File: config.mk
export PLATFORM = asap7
export DESIGN_NAME = operand_fetch_flat
export DESIGN_NICKNAME = d
export VERILOG_FILES = /design/src/rtl/operand_fetch_pkg.sv /design/src/rtl/operand_fetch_if.sv /design/src/rtl/operand_fetch_scoreboard.sv /design/src/rtl/operand_fetch.sv /design/src/flat_wrapper.sv
export SDC_FILE = /design/constraint.sdc
export NUM_CORES = 1
export LEC_CHECK = 0
export ABC_AREA = 0
export BUFFER_PORTS_ARGS = -buffer_cell BUFx2_ASAP7_75t_R
export CORE_MARGIN = 2
export CORE_UTILIZATION = 45
export CORNER = BC
export DETAILED_ROUTE_END_ITERATION = 10
export PLACE_DENSITY = 0.72
export SLEW_MARGIN = 0
export SYNTH_ARGS = -nofsm -noshare
export SYNTH_HDL_FRONTEND = slang
export SYNTH_SLANG_ARGS = --single-unit
export TNS_END_PERCENT = 30
File: constraint.sdc
# times in ps, capacitances in fF
create_clock -name clk -period 287 [get_ports clk]
set_input_delay 28.7 -clock clk [delete_from_list [all_inputs] [get_ports clk]]
set_output_delay 28.7 -clock clk [all_outputs]
set_load 2 [all_outputs]
File: src/rtl/operand_fetch_pkg.sv
// Shared core definitions for the operand fetch slice: sizes, FSM state
// encoding and the latched request record.
package rv_core_pkg;

    localparam int XLEN     = 32;
    localparam int REG_AW   = 5;
    localparam int NUM_REGS = 2 ** REG_AW;

    localparam logic [REG_AW-1:0] REG_X0 = {REG_AW{1'b0}};

    typedef enum logic [1:0] {
        IDLE = 2'd0,
        READ = 2'd1,
        HOLD = 2'd2
    } opfetch_state_t;

    typedef struct packed {
        logic [REG_AW-1:0] rs1;
        logic [REG_AW-1:0] rs2;
        logic [REG_AW-1:0] rd;
        logic              rd_wen;
        logic [XLEN-1:0]   pc;
    } fetch_req_t;

endpackage

File: src/rtl/operand_fetch_if.sv
// Decode/regfile/writeback/execute signal bundle around operand_fetch.
// slave is the operand_fetch side, master is the surrounding pipeline.
interface operand_fetch_if;
    import rv_core_pkg::*;

    logic              in_valid;
    logic              in_ready;
    logic [REG_AW-1:0] in_rs1;
    logic [REG_AW-1:0] in_rs2;
    logic [REG_AW-1:0] in_rd;
    logic              in_rd_wen;
    logic [XLEN-1:0]   in_pc;
    logic [REG_AW-1:0] rf_rs1;
    logic [REG_AW-1:0] rf_rs2;
    logic [XLEN-1:0]   rf_rs1_data;
    logic [XLEN-1:0]   rf_rs2_data;
    logic              rf_wen;
    logic [REG_AW-1:0] rf_rd;
    logic [XLEN-1:0]   rf_rd_data;
    logic              wb_valid;
    logic [REG_AW-1:0] wb_rd;
    logic [XLEN-1:0]   wb_data;
    logic              out_valid;
    logic              out_ready;
    logic [XLEN-1:0]   out_rs1_data;
    logic [XLEN-1:0]   out_rs2_data;
    logic [REG_AW-1:0] out_rd;
    logic              out_rd_wen;
    logic [XLEN-1:0]   out_pc;

    modport slave (
        input  in_valid, in_rs1, in_rs2, in_rd, in_rd_wen, in_pc,
        input  rf_rs1_data, rf_rs2_data, wb_valid, wb_rd, wb_data, out_ready,
        output in_ready, rf_rs1, rf_rs2, rf_wen, rf_rd, rf_rd_data,
        output out_valid, out_rs1_data, out_rs2_data, out_rd, out_rd_wen, out_pc
    );

    modport master (
        output in_valid, in_rs1, in_rs2, in_rd, in_rd_wen, in_pc,
        output rf_rs1_data, rf_rs2_data, wb_valid, wb_rd, wb_data, out_ready,
        input  in_ready, rf_rs1, rf_rs2, rf_wen, rf_rd, rf_rd_data,
        input  out_valid, out_rs1_data, out_rs2_data, out_rd, out_rd_wen, out_pc
    );

endinterface

File: src/rtl/operand_fetch_scoreboard.sv
// Pending-write scoreboard: one bit per register, x0 never pending.
// Set and clear may target different registers in the same cycle.
module reg_scoreboard
    import rv_core_pkg::*;
(
    input  logic              clk,
    input  logic              rst,
    input  logic              set_en,
    input  logic [REG_AW-1:0] set_idx,
    input  logic              clr_en,
    input  logic [REG_AW-1:0] clr_idx,
    input  logic [REG_AW-1:0] qa_idx,
    input  logic [REG_AW-1:0] qb_idx,
    input  logic [REG_AW-1:0] qc_idx,
    output logic              qa,
    output logic              qb,
    output logic              qc
);

    localparam logic [NUM_REGS-1:0] BIT0 = {{(NUM_REGS-1){1'b0}}, 1'b1};

    logic [NUM_REGS-1:0] pending_r;
    logic [NUM_REGS-1:0] set_mask_s;
    logic [NUM_REGS-1:0] clr_mask_s;
    logic [NUM_REGS-1:0] pending_next_s;

    assign set_mask_s     = set_en ? (BIT0 << set_idx) : {NUM_REGS{1'b0}};
    assign clr_mask_s     = clr_en ? (BIT0 << clr_idx) : {NUM_REGS{1'b0}};
    assign pending_next_s = ((pending_r & ~clr_mask_s) | set_mask_s) & ~BIT0;

    // Pending bit register
    always_ff @(posedge clk or posedge rst) begin
        if (rst) begin
            pending_r <= {NUM_REGS{1'b0}};
        end else begin
            pending_r <= pending_next_s;
        end
    end

    assign qa = pending_r[qa_idx];
    assign qb = pending_r[qb_idx];
    assign qc = pending_r[qc_idx];

endmodule

File: src/rtl/operand_fetch.sv
// Register-file operand fetch with RAW/WAW scoreboard stall.
// Optional writeback-to-operand bypass: define OPERAND_FETCH_BYPASS_EN.
module operand_fetch
    import rv_core_pkg::*;
(
    input  logic            clk,
    input  logic            rst,
    operand_fetch_if.slave  bus
);

    opfetch_state_t  state_r;
    opfetch_state_t  next_state_s;
    fetch_req_t      req_r;
    logic [XLEN-1:0] hold_rs1_r;
    logic [XLEN-1:0] hold_rs2_r;
    logic [XLEN-1:0] opnd_rs1_s;
    logic [XLEN-1:0] opnd_rs2_s;
    logic            pend_rs1_s;
    logic            pend_rs2_s;
    logic            pend_rd_s;
    logic            byp_hit_rs1_s;
    logic            byp_hit_rs2_s;
    logic            byp_sel_rs1_s;
    logic            byp_sel_rs2_s;
    logic [XLEN-1:0] byp_rs1_s;
    logic [XLEN-1:0] byp_rs2_s;
    logic            hazard_s;
    logic            out_fire_s;
    logic            accept_s;
    logic            set_en_s;

    reg_scoreboard u_sb (
        .clk     (clk),
        .rst     (rst),
        .set_en  (set_en_s),
        .set_idx (bus.in_rd),
        .clr_en  (bus.wb_valid),
        .clr_idx (bus.wb_rd),
        .qa_idx  (bus.in_rs1),
        .qb_idx  (bus.in_rs2),
        .qc_idx  (bus.in_rd),
        .qa      (pend_rs1_s),
        .qb      (pend_rs2_s),
        .qc      (pend_rd_s)
    );

`ifdef OPERAND_FETCH_BYPASS_EN
    logic            byp_flag_rs1_r;
    logic            byp_flag_rs2_r;
    logic [XLEN-1:0] byp_data_rs1_r;
    logic [XLEN-1:0] byp_data_rs2_r;

    assign byp_hit_rs1_s = bus.wb_valid && (bus.wb_rd == bus.in_rs1);
    assign byp_hit_rs2_s = bus.wb_valid && (bus.wb_rd == bus.in_rs2);

    // Capture the concurrent writeback result for sources whose hazard was waived
    always_ff @(posedge clk or posedge rst) begin
        if (rst) begin
            byp_flag_rs1_r <= 1'b0;
            byp_flag_rs2_r <= 1'b0;
            byp_data_rs1_r <= {XLEN{1'b0}};
            byp_data_rs2_r <= {XLEN{1'b0}};
        end else if (accept_s) begin
            byp_flag_rs1_r <= byp_hit_rs1_s;
            byp_flag_rs2_r <= byp_hit_rs2_s;
            byp_data_rs1_r <= bus.wb_data;
            byp_data_rs2_r <= bus.wb_data;
        end
    end

    assign byp_sel_rs1_s = byp_flag_rs1_r;
    assign byp_sel_rs2_s = byp_flag_rs2_r;
    assign byp_rs1_s     = byp_data_rs1_r;
    assign byp_rs2_s     = byp_data_rs2_r;
`else
    assign byp_hit_rs1_s = 1'b0;
    assign byp_hit_rs2_s = 1'b0;
    assign byp_sel_rs1_s = 1'b0;
    assign byp_sel_rs2_s = 1'b0;
    assign byp_rs1_s     = {XLEN{1'b0}};
    assign byp_rs2_s     = {XLEN{1'b0}};
`endif

    // rd hazards (WAW) are never waived by the bypass
    assign hazard_s = ((bus.in_rs1 != REG_X0) && pend_rs1_s && !byp_hit_rs1_s) ||
                      ((bus.in_rs2 != REG_X0) && pend_rs2_s && !byp_hit_rs2_s) ||
                      (bus.in_rd_wen && (bus.in_rd != REG_X0) && pend_rd_s);

    assign bus.out_valid = (state_r != IDLE);
    assign out_fire_s    = bus.out_valid && bus.out_ready;
    assign bus.in_ready  = ((state_r == IDLE) || out_fire_s) && !hazard_s;
    assign accept_s      = bus.in_valid && bus.in_ready;
    assign set_en_s      = accept_s && bus.in_rd_wen && (bus.in_rd != REG_X0);

    assign bus.rf_rs1     = accept_s ? bus.in_rs1 : REG_X0;
    assign bus.rf_rs2     = accept_s ? bus.in_rs2 : REG_X0;
    assign bus.rf_wen     = bus.wb_valid && (bus.wb_rd != REG_X0);
    assign bus.rf_rd      = bus.wb_rd;
    assign bus.rf_rd_data = bus.wb_data;

    // Next-state logic
    always_comb begin
        next_state_s = state_r;
        case (state_r)
            IDLE: begin
                if (accept_s) next_state_s = READ;
                else          next_state_s = IDLE;
            end
            READ, HOLD: begin
                if (out_fire_s) next_state_s = accept_s ? READ : IDLE;
                else            next_state_s = HOLD;
            end
            default: next_state_s = IDLE;
        endcase
    end

    // Operand select: live read data in READ, holding registers otherwise
    always_comb begin
        opnd_rs1_s = hold_rs1_r;
        opnd_rs2_s = hold_rs2_r;
        if (state_r == READ) begin
            if (req_r.rs1 == REG_X0) opnd_rs1_s = {XLEN{1'b0}};
            else if (byp_sel_rs1_s)  opnd_rs1_s = byp_rs1_s;
            else                     opnd_rs1_s = bus.rf_rs1_data;
            if (req_r.rs2 == REG_X0) opnd_rs2_s = {XLEN{1'b0}};
            else if (byp_sel_rs2_s)  opnd_rs2_s = byp_rs2_s;
            else                     opnd_rs2_s = bus.rf_rs2_data;
        end else begin
            opnd_rs1_s = hold_rs1_r;
            opnd_rs2_s = hold_rs2_r;
        end
    end

    // State register
    always_ff @(posedge clk or posedge rst) begin
        if (rst) state_r <= IDLE;
        else     state_r <= next_state_s;
    end

    // Request latch on accept
    always_ff @(posedge clk or posedge rst) begin
        if (rst) begin
            req_r <= '{rs1: REG_X0, rs2: REG_X0, rd: REG_X0, rd_wen: 1'b0, pc: {XLEN{1'b0}}};
        end else if (accept_s) begin
            req_r <= '{rs1: bus.in_rs1, rs2: bus.in_rs2, rd: bus.in_rd,
                       rd_wen: bus.in_rd_wen, pc: bus.in_pc};
        end
    end

    // Operand holding registers, refreshed every READ cycle
    always_ff @(posedge clk or posedge rst) begin
        if (rst) begin
            hold_rs1_r <= {XLEN{1'b0}};
            hold_rs2_r <= {XLEN{1'b0}};
        end else if (state_r == READ) begin
            hold_rs1_r <= opnd_rs1_s;
            hold_rs2_r <= opnd_rs2_s;
        end
    end

    assign bus.out_rs1_data = opnd_rs1_s;
    assign bus.out_rs2_data = opnd_rs2_s;
    assign bus.out_rd       = req_r.rd;
    assign bus.out_rd_wen   = req_r.rd_wen;
    assign bus.out_pc       = req_r.pc;

endmodule

File: src/flat_wrapper.sv
// flat-port wrapper written by rule: the top's interface ports become plain ports
module operand_fetch_flat import rv_core_pkg::*;
  (clk, rst, bus_in_valid, bus_in_rs1, bus_in_rs2, bus_in_rd, bus_in_rd_wen, bus_in_pc, bus_rf_rs1_data, bus_rf_rs2_data, bus_wb_valid, bus_wb_rd, bus_wb_data, bus_out_ready, bus_in_ready, bus_rf_rs1, bus_rf_rs2, bus_rf_wen, bus_rf_rd, bus_rf_rd_data, bus_out_valid, bus_out_rs1_data, bus_out_rs2_data, bus_out_rd, bus_out_rd_wen, bus_out_pc);
  operand_fetch_if bus_i ();
  input  logic clk;
  input  logic rst;
  input wire logic [$bits(bus_i.in_valid)-1:0] bus_in_valid;
  input wire logic [$bits(bus_i.in_rs1)-1:0] bus_in_rs1;
  input wire logic [$bits(bus_i.in_rs2)-1:0] bus_in_rs2;
  input wire logic [$bits(bus_i.in_rd)-1:0] bus_in_rd;
  input wire logic [$bits(bus_i.in_rd_wen)-1:0] bus_in_rd_wen;
  input wire logic [$bits(bus_i.in_pc)-1:0] bus_in_pc;
  input wire logic [$bits(bus_i.rf_rs1_data)-1:0] bus_rf_rs1_data;
  input wire logic [$bits(bus_i.rf_rs2_data)-1:0] bus_rf_rs2_data;
  input wire logic [$bits(bus_i.wb_valid)-1:0] bus_wb_valid;
  input wire logic [$bits(bus_i.wb_rd)-1:0] bus_wb_rd;
  input wire logic [$bits(bus_i.wb_data)-1:0] bus_wb_data;
  input wire logic [$bits(bus_i.out_ready)-1:0] bus_out_ready;
  output wire logic [$bits(bus_i.in_ready)-1:0] bus_in_ready;
  output wire logic [$bits(bus_i.rf_rs1)-1:0] bus_rf_rs1;
  output wire logic [$bits(bus_i.rf_rs2)-1:0] bus_rf_rs2;
  output wire logic [$bits(bus_i.rf_wen)-1:0] bus_rf_wen;
  output wire logic [$bits(bus_i.rf_rd)-1:0] bus_rf_rd;
  output wire logic [$bits(bus_i.rf_rd_data)-1:0] bus_rf_rd_data;
  output wire logic [$bits(bus_i.out_valid)-1:0] bus_out_valid;
  output wire logic [$bits(bus_i.out_rs1_data)-1:0] bus_out_rs1_data;
  output wire logic [$bits(bus_i.out_rs2_data)-1:0] bus_out_rs2_data;
  output wire logic [$bits(bus_i.out_rd)-1:0] bus_out_rd;
  output wire logic [$bits(bus_i.out_rd_wen)-1:0] bus_out_rd_wen;
  output wire logic [$bits(bus_i.out_pc)-1:0] bus_out_pc;
  assign bus_i.in_valid = bus_in_valid;
  assign bus_i.in_rs1 = bus_in_rs1;
  assign bus_i.in_rs2 = bus_in_rs2;
  assign bus_i.in_rd = bus_in_rd;
  assign bus_i.in_rd_wen = bus_in_rd_wen;
  assign bus_i.in_pc = bus_in_pc;
  assign bus_i.rf_rs1_data = bus_rf_rs1_data;
  assign bus_i.rf_rs2_data = bus_rf_rs2_data;
  assign bus_i.wb_valid = bus_wb_valid;
  assign bus_i.wb_rd = bus_wb_rd;
  assign bus_i.wb_data = bus_wb_data;
  assign bus_i.out_ready = bus_out_ready;
  assign bus_in_ready = bus_i.in_ready;
  assign bus_rf_rs1 = bus_i.rf_rs1;
  assign bus_rf_rs2 = bus_i.rf_rs2;
  assign bus_rf_wen = bus_i.rf_wen;
  assign bus_rf_rd = bus_i.rf_rd;
  assign bus_rf_rd_data = bus_i.rf_rd_data;
  assign bus_out_valid = bus_i.out_valid;
  assign bus_out_rs1_data = bus_i.out_rs1_data;
  assign bus_out_rs2_data = bus_i.out_rs2_data;
  assign bus_out_rd = bus_i.out_rd;
  assign bus_out_rd_wen = bus_i.out_rd_wen;
  assign bus_out_pc = bus_i.out_pc;
  operand_fetch u_core (.clk(clk), .rst(rst), .bus(bus_i));
endmodule
== Word level (Yosys, flattened, before mapping) ==
Cells that the tools add are included.

* Output and inout port bits: 152
* Logic and storage cells: 59
* Flip-flop bits (word level): 145
* Input bits: 154

* Reductions and logical operators: 23
* Shifts and indexed selects: 2
* Muxes and demuxes: 17
* Bitwise logic cells: 3
* Order comparisons: 3
* Equal/unequal tests: 2

{| class="wikitable"
|+ Operator list
! operator !! number
|-
| $mux W32 || 6
|-
| $shl A1 B5 Y32 const A || 2
|-
| $and A32 B32 Y32 || 1
|-
| $not A32 Y32 || 1
|-
| $or A32 B32 Y32 || 1
|-
| $reduce_bool A5 Y1 || 4
|-
| $lt A5 B6 Y1 const B || 3
|-
| $bmux W1 S5 || 3
|-
| $logic_and A1 B1 Y1 || 10
|-
| $logic_not A5 Y1 || 2
|-
| $mux W5 || 2
|-
| $mux W1 || 4
|-
| $pmux W2 S2 || 1
|-
| $logic_or A1 B1 Y1 || 3
|-
| $eq A2 B1 Y1 const B || 1
|-
| $eq A2 B2 Y1 const B || 1
|-
| $logic_not A2 Y1 || 1
|-
| $mux W2 || 1
|-
| $reduce_bool A2 Y1 || 1
|-
| $reduce_or A2 Y1 || 1
|-
| $logic_not A1 Y1 || 1
|}

== Longest topological paths before layout ==
Gate-level depths: netlist of the first run.

* Word-level depth: 12
* Depth in mapped cells: 11
* Mapped depth without buffers: 7

== By module ==
From an unflattened synthesis of the first run, not the netlist that was laid out.

* Cells, all modules: 918
* Area total of the unflattened synthesis: 123.886 µm²

{| class="wikitable"
|+ Modules (own cells, without submodules)
! module !! times used !! cells an instance !! area an instance (µm²) !! sequential area each (µm²)
|-
| operand_fetch || 1 || 606 || 86.241 || 43.215
|-
| reg_scoreboard || 1 || 312 || 37.646 || 11.751
|}

== Worst setup path after synthesis of the first run ==
OpenSTA, ideal clock, no wires.

* Path kind: reg-to-output
* Start point: register u_core.u_sb.pending_r[15]
* End point: output port bus_rf_rs2[4]
* Buffers on the path: 1
* Cell stages (with the launch flop): 9
* Arrival time: 218.7 ps
* Required time: 258.3 ps
* Setup slack: 39.6 ps
* Cells stage by stage: DFFASRHQNx1 NAND2x1 OA211x2 OA33x2 AO221x1 AND4x2 NOR3x2 BUFx2 AND2x2

* Longest elaborated chain between the ends: 9
* Elaborated cells on any way between the ends: 15
* Those cells by class: mux: 7; reduce/logical: 8

{| class="wikitable"
|+ Ends and longest elaborated chain
! what !! line !! RTL
|-
| start, declared || operand_fetch_scoreboard.sv:22 || <nowiki>logic [NUM_REGS-1:0] pending_r;</nowiki>
|-
| start signal, assigned || operand_fetch_scoreboard.sv:34 || <nowiki>pending_r <= {NUM_REGS{1'b0}};</nowiki>
|-
| start signal, assigned || operand_fetch_scoreboard.sv:36 || <nowiki>pending_r <= pending_next_s;</nowiki>
|-
| $bmux W1 S5, on equally long branches || operand_fetch_scoreboard.sv:40, operand_fetch_scoreboard.sv:41 ||
|-
| $mux W1, on equally long branches || operand_fetch_scoreboard.sv:40, operand_fetch_scoreboard.sv:41 ||
|-
| $logic_and A1 B1 Y1, on equally long branches || operand_fetch.sv:85, operand_fetch.sv:86 ||
|-
| $logic_or A1 B1 Y1 || operand_fetch.sv:85 || <nowiki>assign hazard_s = ((bus.in_rs1 != REG_X0) && pend_rs1_s && !byp_hit_rs1_s) ||</nowiki>
|-
| $logic_or A1 B1 Y1 * || operand_fetch.sv:86 || <nowiki>((bus.in_rs2 != REG_X0) && pend_rs2_s && !byp_hit_rs2_s) ||</nowiki>
|-
| $logic_not A1 Y1 * || operand_fetch.sv:91 || <nowiki>assign bus.in_ready = ((state_r == IDLE) || out_fire_s) && !hazard_s;</nowiki>
|-
| $logic_and A1 B1 Y1 * || operand_fetch.sv:91 ||
|-
| $logic_and A1 B1 Y1 * || operand_fetch.sv:92 || <nowiki>assign accept_s = bus.in_valid && bus.in_ready;</nowiki>
|-
| $mux W5 * || operand_fetch.sv:96 || <nowiki>assign bus.rf_rs2 = accept_s ? bus.in_rs2 : REG_X0;</nowiki>
|-
| end, declared || flat_wrapper.sv:21 || <nowiki>output wire logic [$bits(bus_i.rf_rs2)-1:0] bus_rf_rs2;</nowiki>
|}

Mark *: on every way between the ends. The rest lies on a longest branch, timed or not. The select of a mux whose other input is x is not followed.

== Worst setup path after layout of the first run ==
* Start point: register u_core.u_sb.pending_r[27]
* End point: output port bus_rf_rs1[2]

* Longest elaborated chain between the ends: 9
* Elaborated cells on any way between the ends: 15
* Those cells by class: mux: 7; reduce/logical: 8

{| class="wikitable"
|+ Ends and longest elaborated chain
! what !! line !! RTL
|-
| $bmux W1 S5, on equally long branches || operand_fetch_scoreboard.sv:40, operand_fetch_scoreboard.sv:41 ||
|-
| $mux W1, on equally long branches || operand_fetch_scoreboard.sv:40, operand_fetch_scoreboard.sv:41 ||
|-
| $logic_and A1 B1 Y1, on equally long branches || operand_fetch.sv:85, operand_fetch.sv:86 ||
|-
| $logic_or A1 B1 Y1 || operand_fetch.sv:85 ||
|-
| $logic_or A1 B1 Y1 * || operand_fetch.sv:86 ||
|-
| $logic_not A1 Y1 * || operand_fetch.sv:91 ||
|-
| $logic_and A1 B1 Y1 * || operand_fetch.sv:91 ||
|-
| $logic_and A1 B1 Y1 * || operand_fetch.sv:92 ||
|-
| $mux W5 * || operand_fetch.sv:95 || <nowiki>assign bus.rf_rs1 = accept_s ? bus.in_rs1 : REG_X0;</nowiki>
|-
| end, declared || flat_wrapper.sv:20 || <nowiki>output wire logic [$bits(bus_i.rf_rs1)-1:0] bus_rf_rs1;</nowiki>
|}

Marked as above.

==> results.toml, run 1 <==
[critical_path]
crit_family = "simple AND/OR/NAND/NOR gates"
cp_num_buf_inv = 2
crit_type = "reg2out"
start_kind = "flip-flop"
end_kind = "output pin"
reg2reg_from = "u_core.u_sb.pending_r[27]"
cp.required_ps = 258
critPathMaxFanout = 5
cp_cell_sequence = "NAND2x1, OA211x2, OR4x1, AND5x2, AO211x2, NOR3x2, BUFx6f, AND2x2, BUFx3"
slowest_stage = "DFFASRHQNx1"
cp.depth = 9
rr_endpoint = "u_core.bus.out_pc[19]"
worstRegToRegCells = 9
cp.arrival_ps = 293
reg2reg_slack_ps = 10
slowest_delay_ps = 56

[place]
place_congestion = 0.575
numPortBuffers = 241
dp_hpwl_mm = 2.42
post_dp_cell_area_um2 = 144

[flow_run]
cap_violations = 0

[synthesis]
synth_top_area_cell = "DFFASRHQNx1"
yosys_warnings = 1
syn_area_per_cell_um2 = 0.136
netlist_area_um2 = 125
ys_types = 34
synth_top_area_share = 0.439
synth_area_leaders = "DFFASRHQNx1 44%, AO22x1 13%, BUFx2 7.0%"
yosysSeqAreaShare = 0.439
ys_seq_elements = 145
syn_inst = 923

[drt]
vias = 10900
drc = 0
firstDrtPassIters = 4
drt_iter0_drc = 357
ant_nets = 0
vias_per_cell = 7.00
routedWlPerCell_um = 2.25
wl_mm = 3.50

[sta]
final_max_slew_viol_count = 0
setup-violations-final = 26
hold_viol_final = 0
worst_pin_slew_ps = 131
final.setup.worst_slack_ps = -34.6
rsz0062_at_grt = "true"
fin_crit_sh = 1.12
finClkSkew_ps = 5.52
period_minus_slack_ps = 322
fmax_mhz = 3110
slew_headroom = 0.591

[global_route]
grt_pass1_vias = 9569
grt_usage = 0.0937
gr-total-overflow = 0
grt_max_degree = 119
grt_pass1_wl_mm = 5.22

[final_layout]
num_antenna_cells = 0
stdcell_area_um2 = 168
area_delta_synth_final_pct = 33.9
mostFrequentLayoutCell = "BUFx2"
drive_gt1_frac = 0.442
final_cell_mix = "437 x BUFx2, 164 x INVx1, 145 x DFFASRHQNx1, 145 x TIEHIx1, 127 x AO22x1"
final_nets = 1578
fin_util = 0.614

[pwr]
peakVddDrop_mv = 8.53
p_leak_uw = 0.0785
p_per_area_nw_per_um2 = 19500

[floorplanning]
die_h_um = 20.7
dieArea_um2 = 428
die_x_um = 20.7
io_pins = 306
std_cell_rows = 61
core_um2 = 273
start_util = 0.459

[run_status]
outcome = "finished with violations"
violations = "negative setup slack"

[min_path]
hold_depth = 4
min_path_type = "in2reg"
hold_end = "u_core.hold_rs1_r[30]"
min_from = "bus_rf_rs1_data[30]"

[clocking]
clkTransAtPathRegs_ps = 14
tritoncts = "done"
clock_path_buffers = 2
worst_skew_pair.late_latency_ps = 65
clock_tree.htree_level_count = 4
cts_sinks = 145
cts_buffers = 17
ctsRootBufferMaster = "BUFx4"
==> worst min-delay path: stages <==
cell and delay (ps):
BUFx2 11, BUFx2 13, BUFx2 12, AO22x1 14
==> per-stage QoR <==
stage                     std cells  setup TNS [ps]  hold slack [ps]  setup slack [ps]  power, µW
after detailed placement       1311               0             43.2              2.54       2400
after global placement         1311               0             42.9              4.55       2390
after CTS                      1528            -330           0.0179             -31.9       3260
after floorplan                1067               0             30.6              39.6       2100
final                          1559            -401             3.79             -34.6       3270
after global routing           1559            -579          -0.0310             -43.3       3390
==> metal layers <==
layer / wire (µm) / vias up / global-route usage
M2: 1260 / 5883 / 0.215
M4: 420 / 181 / 0.0345
M7: 0 / - / 0
M6: 3 / 0 / 0.00196
M3: 1670 / 817 / 0.182
M1: - / 4012 / -
M5: 149 / 26 / 0.0274
==> sequential cells by signal, indices dropped and copies added (netlist names) <==
signal and flops:
u_core.u_sb.pending_r 31, u_core.hold_rs1_r 32, u_core.bus.out_pc 32, u_core.bus.out_rd 5
u_core.hold_rs2_r 32, u_core.state_r 2, u_core.bus.out_rd_wen 1, u_core.req_r 10
==> final cells by class <==
class / count / area, µm²
Fill cell: 1350 / 105
Sequential cell: 145 / 55.0
Multi-Input combinational cell: 470 / 52.3
Timing Repair Buffer: 479 / 36.6
Inverter: 166 / 7.30
Tie cell: 145 / 6.34
Clock buffer: 18 / 3.60
Tap cell: 122 / 3.56
Clock inverter: 14 / 3.06
==> synthesized netlist by cell type <==
| master | instances |
|---|---|
| INVx1 | 165 |
| DFFASRHQNx1 | 145 |
| AO22x1 | 128 |
| BUFx2 | 120 |
| NAND2x1 | 76 |
| OR4x1 | 59 |
| OA21x2 | 53 |
| OA211x2 | 38 |
| AO32x1 | 31 |
| AND3x1 | 25 |
| AND2x2 | 17 |
| BUFx3 | 12 |
| AO21x1 | 8 |
| NOR2x1 | 8 |
| BUFx6f | 6 |
| OR3x1 | 6 |
| AND4x1 | 3 |
| AND5x1 | 3 |
| AO221x1 | 2 |
| BUFx4f | 2 |
| OA31x2 | 2 |
| OA33x2 | 2 |
| AND4x2 | 1 |
| AO211x2 | 1 |
| AO221x2 | 1 |
| AO31x2 | 1 |
| AOI21x1 | 1 |
| BUFx12f | 1 |
| INVx2 | 1 |
| NOR3x2 | 1 |
| OA222x2 | 1 |
| OAI21x1 | 1 |
| TIEHIx1 | 1 |
| XOR2x2 | 1 |
==> what timing repair did <==
item / CTS / global route
endpoints found under the hold margin: 147 / 33
gates cloned: 1 / 0
setup endpoints to repair: 43 / 68
gates resized for setup: 23 / 9
setup buffers: 7 / 1
pin swaps: 11 / 2
hold buffers: 177 / 30
==> power by group <==
group,total [µW],internal [µW],switching (µW)
Sequential,1140,1050,92.4
Clock,772,397,375
Combinational,1360,694,669
Total,3270,2140,1140
==> kinds of logic (layout without fill, tap and decap cells) <==
family,count (synthesis),in the layout,synth area share
buf+inv,307,677,0.147
compound gates,270,270,0.264
simple gates,199,199,0.149
flops,145,145,0.439
other cells,1,145,0.000349
xor+xnor,1,1,0.00128
==> how the worst max path moves through the flow <==
stage                                         start       endpoint  slack (ps)
after global routing      u_core.u_sb.pending_r[27]  bus_rf_rs1[2]         -43
after floorplan           u_core.u_sb.pending_r[15]  bus_rf_rs2[4]          40
final                     u_core.u_sb.pending_r[27]  bus_rf_rs1[2]         -35
after CTS                 u_core.u_sb.pending_r[27]  bus_rf_rs1[0]         -32
after global placement                 bus_in_rd[0]  bus_rf_rs2[1]           5
after detailed placement               bus_in_rd[0]  bus_rf_rs1[0]           3
Power figures use the tool's default switching activity.
==> run 2, diff against run 1 <==
--- a/config.mk
+++ b/config.mk
@@ -10,6 +10,7 @@
 export CORE_MARGIN = 2
 export CORE_UTILIZATION = 45
 export CORNER = BC
+export CTS_BUF_LIST = BUFx4_ASAP7_75t_R BUFx8_ASAP7_75t_R BUFx16f_ASAP7_75t_R
 export DETAILED_ROUTE_END_ITERATION = 10
 export PLACE_DENSITY = 0.72
 export SLEW_MARGIN = 0
==> run 2 against run 1 <==
Highest routed layer unchanged. Final area rose by 8.9%. Clock power up 31%. Critical path type unchanged. Maximum frequency is 4.4% lower. Largest cell class unchanged. Worst hold slack worse by 2.8 ps. Combinational power grew 15%. Critical path depth stayed put. Global-route usage up 0.41 points. The run still ends with negative setup slack unresolved. First-iteration DRC count up 2.8%.
==> results.toml, run 2 (synthesis results as in run 1) <==
[drt]
routedWlPerCell_um = 2.31
wl_mm = 3.99
firstDrtPassIters = 4
vias = 12000
drc = 0
ant_nets = 0
wl_m2_mm = 1.31
drt_iter0_drc = 367
vias_per_cell = 6.94
dr_wl_m4_um = 493
m3_length_mm = 2.03

[clocking]
worst_skew_pair.late_latency_ps = 81
clock_tree.htree_level_count = 4
clkTransAtPathRegs_ps = 14
clock_path_buffers = 2
tritoncts = "done"
ctsRootBufferMaster = "BUFx4"
cts_sinks = 145
cts_buffers = 17

[critical_path]
start_kind = "flip-flop"
slowest_stage = "DFFASRHQNx1"
end_kind = "output pin"
cp_num_buf_inv = 2
crit_type = "reg2out"
crit_family = "simple AND/OR/NAND/NOR gates"
cp.arrival_ps = 308
slowest_delay_ps = 56
critPathMaxFanout = 5
cp_cell_sequence = "NAND2x1, OA211x2, OR4x1, AND5x2, AO211x2, NOR3x2, BUFx6f, AND2x2, BUFx3"
cp.required_ps = 258

[sta]
final.setup.worst_slack_ps = -49.5
setup-tns-final_ps = -514
rsz0062_at_grt = "true"
slew_headroom = 0.660
hold_viol_final = 0
fmax_mhz = 2970
worst_pin_slew_ps = 109
final_max_slew_viol_count = 0
fin_crit_sh = 1.17
period_minus_slack_ps = 336
hold_slack_ps = 1.03
setup-violations-final = 11
finClkSkew_ps = 9.79

[flow_run]
cap_violations = 0

[pwr]
internal-power_uw = 2470
p_leak_uw = 0.0896
p_clk_frac = 0.273
pwr-share-comb = 0.421
switching_share = 0.337
peakVddDrop_mv = 9.73
net-switching-power_uw = 1260
power_frac_seq = 0.307
power.total_uw = 3720
p_per_area_nw_per_um2 = 20400

[run_status]
outcome = "finished with violations"
violations = "negative setup slack"

[place]
place_congestion = 0.575
numPortBuffers = 241
place_ws_ps = 2.54
placed_cells = 1311
dp_hpwl_mm = 2.42

[final_layout]
drive_gt1_frac = 0.503
area_delta_synth_final_pct = 45.8
num_antenna_cells = 0
final_nets = 1747
final_cells = 1728
mostFrequentLayoutCell = "BUFx2"
final_cell_mix = "598 x BUFx2, 163 x INVx1, 145 x DFFASRHQNx1, 145 x TIEHIx1, 125 x AO22x1"

[floorplanning]
start_util = 0.459
core_um2 = 273
die_x_um = 20.7
std_cell_rows = 61
die_h_um = 20.7
dieArea_um2 = 428
io_pins = 306

[global_route]
gr-total-overflow = 0
grt_pass1_vias = 10200
grt_usage = 0.0979
grt_pass1_wl_mm = 5.49
grt_max_degree = 119

[min_path]
min_path_type = "in2reg"
## run 2: cell count changes in the layout (fill, tap and decap cells not counted), sizes merged
cell,change
BUF,+168
INV,+1
## run 2: worst min-delay path, stage by stage
cell,delay (ps)
BUFx2,10
BUFx2,12
BUFx2,12
OR4x1,21
OA21x2,12
## run 2: timing repair
action                                 in CTS  in global routing
pin swaps                                  13                  5
setup buffers                               8                  3
setup endpoints to repair                  75                 74
gates resized for setup                    29                 17
hold buffers                              271                 99
endpoints found under the hold margin     185                126
gates cloned                                1                  3
## run 2: power by group through the flow
stage | clock [µW] | combinational [µW] | sequential (µW)
CTS | 1020 | 1480 | 1140
global route | 1050 | 1630 | 1150
floorplan | 0 | 949 | 1150
global placement | 0 | 1240 | 1150
finish | 1010 | 1570 | 1140
detailed placement | 0 | 1250 | 1150
## run 2: final timing paths
| path | start | to | slack (ps) | cells after the start |
|---|---|---|---|---|
| worst max-delay path | u_core.u_sb.pending_r[27] | bus_rf_rs2[3] | -49 | 9 |
| worst min-delay path | bus_in_pc[6] | u_core.bus.out_pc[6] | 1 | 5 |
| worst max register to register | u_core.u_sb.pending_r[27] | u_core.bus.out_rd[0] | 9 | 11 |
| worst min register to register | u_core.bus.out_pc[11] | u_core.bus.out_pc[11] | 49 | 2 |
| max in group asynchronous | rst | u_core.hold_rs2_r[19] | 186 | 7 |
| min in group asynchronous | rst | u_core.bus.out_pc[4] | 10 | 6 |
## run 2: layer usage
layer,track usage,share of wire
M4,0.0343,0.12
M5,0.0262,0.037
M2,0.218,0.33
M3,0.199,0.51
M6,0.00196,0.00075
M7,0,0
## run 2: stage by stage
step                area [µm²]  utilization
CTS                        174        0.637
detailed placement         144        0.528
global placement           144        0.528
global route               183        0.669
floorplan                  132            -
finish                     183        0.669
## run 2: area by class of cell
type / count / area, µm²
inverter: 166 / 7.32
multi-input combinational: 470 / 52.4
tie: 145 / 6.34
clock inverter: 15 / 3.12
sequential: 145 / 55.0
tap: 122 / 3.56
timing repair buffer: 648 / 49.7
fill: 1237 / 90.5
clock buffer: 17 / 5.23
==> run 3, diff against run 2 <==
--- a/config.mk
+++ b/config.mk
@@ -12,7 +12,8 @@
 export CORNER = BC
 export CTS_BUF_LIST = BUFx4_ASAP7_75t_R BUFx8_ASAP7_75t_R BUFx16f_ASAP7_75t_R
 export DETAILED_ROUTE_END_ITERATION = 10
-export PLACE_DENSITY = 0.72
+export PLACE_DENSITY = 0.75
+export SKIP_CTS_REPAIR_TIMING = 1
 export SLEW_MARGIN = 0
 export SYNTH_ARGS = -nofsm -noshare
 export SYNTH_HDL_FRONTEND = slang
==> run 3 against run 2 <==
The run ends with negative hold slack, negative setup slack unresolved. Sequential share of layout area grew 1.2 points. Critical path depth is the same. Final cell count is 5.2% lower. Highest routed layer unchanged.
==> results.toml, run 3 (synthesis results as in run 1) <==
[run_status]
outcome = "finished with violations"
violations = "negative hold slack, negative setup slack"

[final_layout]
multi_input_area_um2 = 52.1
fin_util = 0.643
final_cell_mix = "506 x BUFx2, 164 x INVx1, 145 x DFFASRHQNx1, 145 x TIEHIx1, 127 x AO22x1"
final_nets = 1658
drive_gt1_frac = 0.471
num_antenna_cells = 0
mostFrequentLayoutCell = "BUFx2"
final_cells = 1639
stdcell_area_um2 = 176
area_delta_synth_final_pct = 40.2
fill_cells = 1271
seq_area_um2 = 55.0

[sta]
final.setup.worst_slack_ps = -63.0
period_minus_slack_ps = 350
final_max_slew_viol_count = 0
fin_crit_sh = 1.22
fmax_mhz = 2860
finClkSkew_ps = 6.91
hold_slack_ps = -8.38
setup-tns-final_ps = -835
hold_viol_final = 64
setup-violations-final = 42
worst_pin_slew_ps = 119
rsz0062_at_grt = "true"
slew_headroom = 0.629

[floorplanning]
io_pins = 306
die_x_um = 20.7
std_cell_rows = 61
dieArea_um2 = 428
die_h_um = 20.7
core_um2 = 273
start_util = 0.459

[drt]
dr_wl_m4_um = 486
vias = 11400
routedWlPerCell_um = 2.22
vias_per_cell = 6.96
m3_length_mm = 1.71
drt_iter0_drc = 318
drc = 0
wl_m2_mm = 1.27
wl_mm = 3.64
ant_nets = 0
firstDrtPassIters = 4

[clocking]
cts_buffers = 17
clkTransAtPathRegs_ps = 13
tritoncts = "done"
clock_path_buffers = 2
clock_tree.htree_level_count = 4
worst_skew_pair.late_latency_ps = 80
cts_sinks = 145
ctsRootBufferMaster = "BUFx4"

[critical_path]
crit_type = "reg2out"
critPathMaxFanout = 6
reg2reg_slack_ps = 4
cp.arrival_ps = 321
end_kind = "output pin"
start_kind = "flip-flop"
cp.required_ps = 258

[global_route]
grt_pass1_wl_mm = 4.85
grt_usage = 0.0877
grt_pass1_vias = 8503
gr-total-overflow = 0
grt_max_degree = 95

[pwr]
p_leak_uw = 0.0850
p_clk_frac = 0.276
peakVddDrop_mv = 9.32
switching_share = 0.334
pwr-share-comb = 0.412
p_per_area_nw_per_um2 = 20800
net-switching-power_uw = 1220
power_frac_seq = 0.312
internal-power_uw = 2440

[place]
post_dp_cell_area_um2 = 144
place_congestion = 0.563
numPortBuffers = 241
dp_hpwl_mm = 2.41
placed_cells = 1313

[min_path]
min_path_type = "in2reg"

[flow_run]
cap_violations = 0
run 3: cell types whose count changed in the layout (fill, tap and decap cells not counted), moves of 2 or more:
cell / delta
BUFx2: -92
AO22x1: +2
AO22x2: -2
BUFx6f: -3
BUFx8: -2
BUFx3: +6
run 3: power by group through the flow:
stage                     clock network (µW)  logic (µW)  registers, µW
final                                   1010        1510           1140
after global placement                     0        1240           1150
after global routing                    1040        1570           1150
after detailed placement                   0        1250           1160
after floorplan                            0         949           1150
after CTS                               1020        1250           1140
run 3: final cells by class:
cell class                      instances  area share
Tie cell                              145      0.0361
Clock inverter                         15      0.0179
Timing Repair Buffer                  559       0.245
Tap cell                              122      0.0203
Clock buffer                           17      0.0298
Inverter                              166      0.0416
Sequential cell                       145       0.313
Multi-Input combinational cell        470       0.297
run 3: final timing paths:
kind                                             endpoint                      start  cells past startpoint
worst max register to register      u_core.bus.out_pc[23]  u_core.u_sb.pending_r[31]                     10
worst max-delay path                        bus_rf_rs2[0]  u_core.u_sb.pending_r[27]                      9
max in group asynchronous       u_core.u_sb.pending_r[12]                        rst                      6
min in group asynchronous            u_core.bus.out_pc[9]                        rst                      5
worst min register to register      u_core.bus.out_pc[18]      u_core.bus.out_pc[18]                      2
worst min-delay path            u_core.u_sb.pending_r[19]               bus_in_rd[4]                      3
run 3: metrics by stage:
| step | setup WS (ps) | power [µW] |
|---|---|---|
| final | -63.0 | 3660 |
| after detailed placement | -3.52 | 2400 |
| after global routing | -67.0 | 3770 |
| after CTS | -68.7 | 3410 |
| after floorplan | 39.6 | 2100 |
| after global placement | -0.343 | 2390 |
run 3: critical path, cell delays in order (launching register included):
cell	delay, ps
DFFASRHQNx1	58
NAND2x1	12
OA211x2	21
OA33x2	18
AO221x1	21
AND4x2	34
NOR3x2	25
BUFx6f	20
AND2x2	16
BUFx6f	13
run 3: layer usage:
layer,track usage,vias up,part of all wire
M3,0.157,975,0.47
M1,-,4173,-
M2,0.206,6049,0.35
M6,0.00182,0,0.00082
M7,0,-,0
M5,0.0339,28,0.046
M4,0.0361,188,0.13
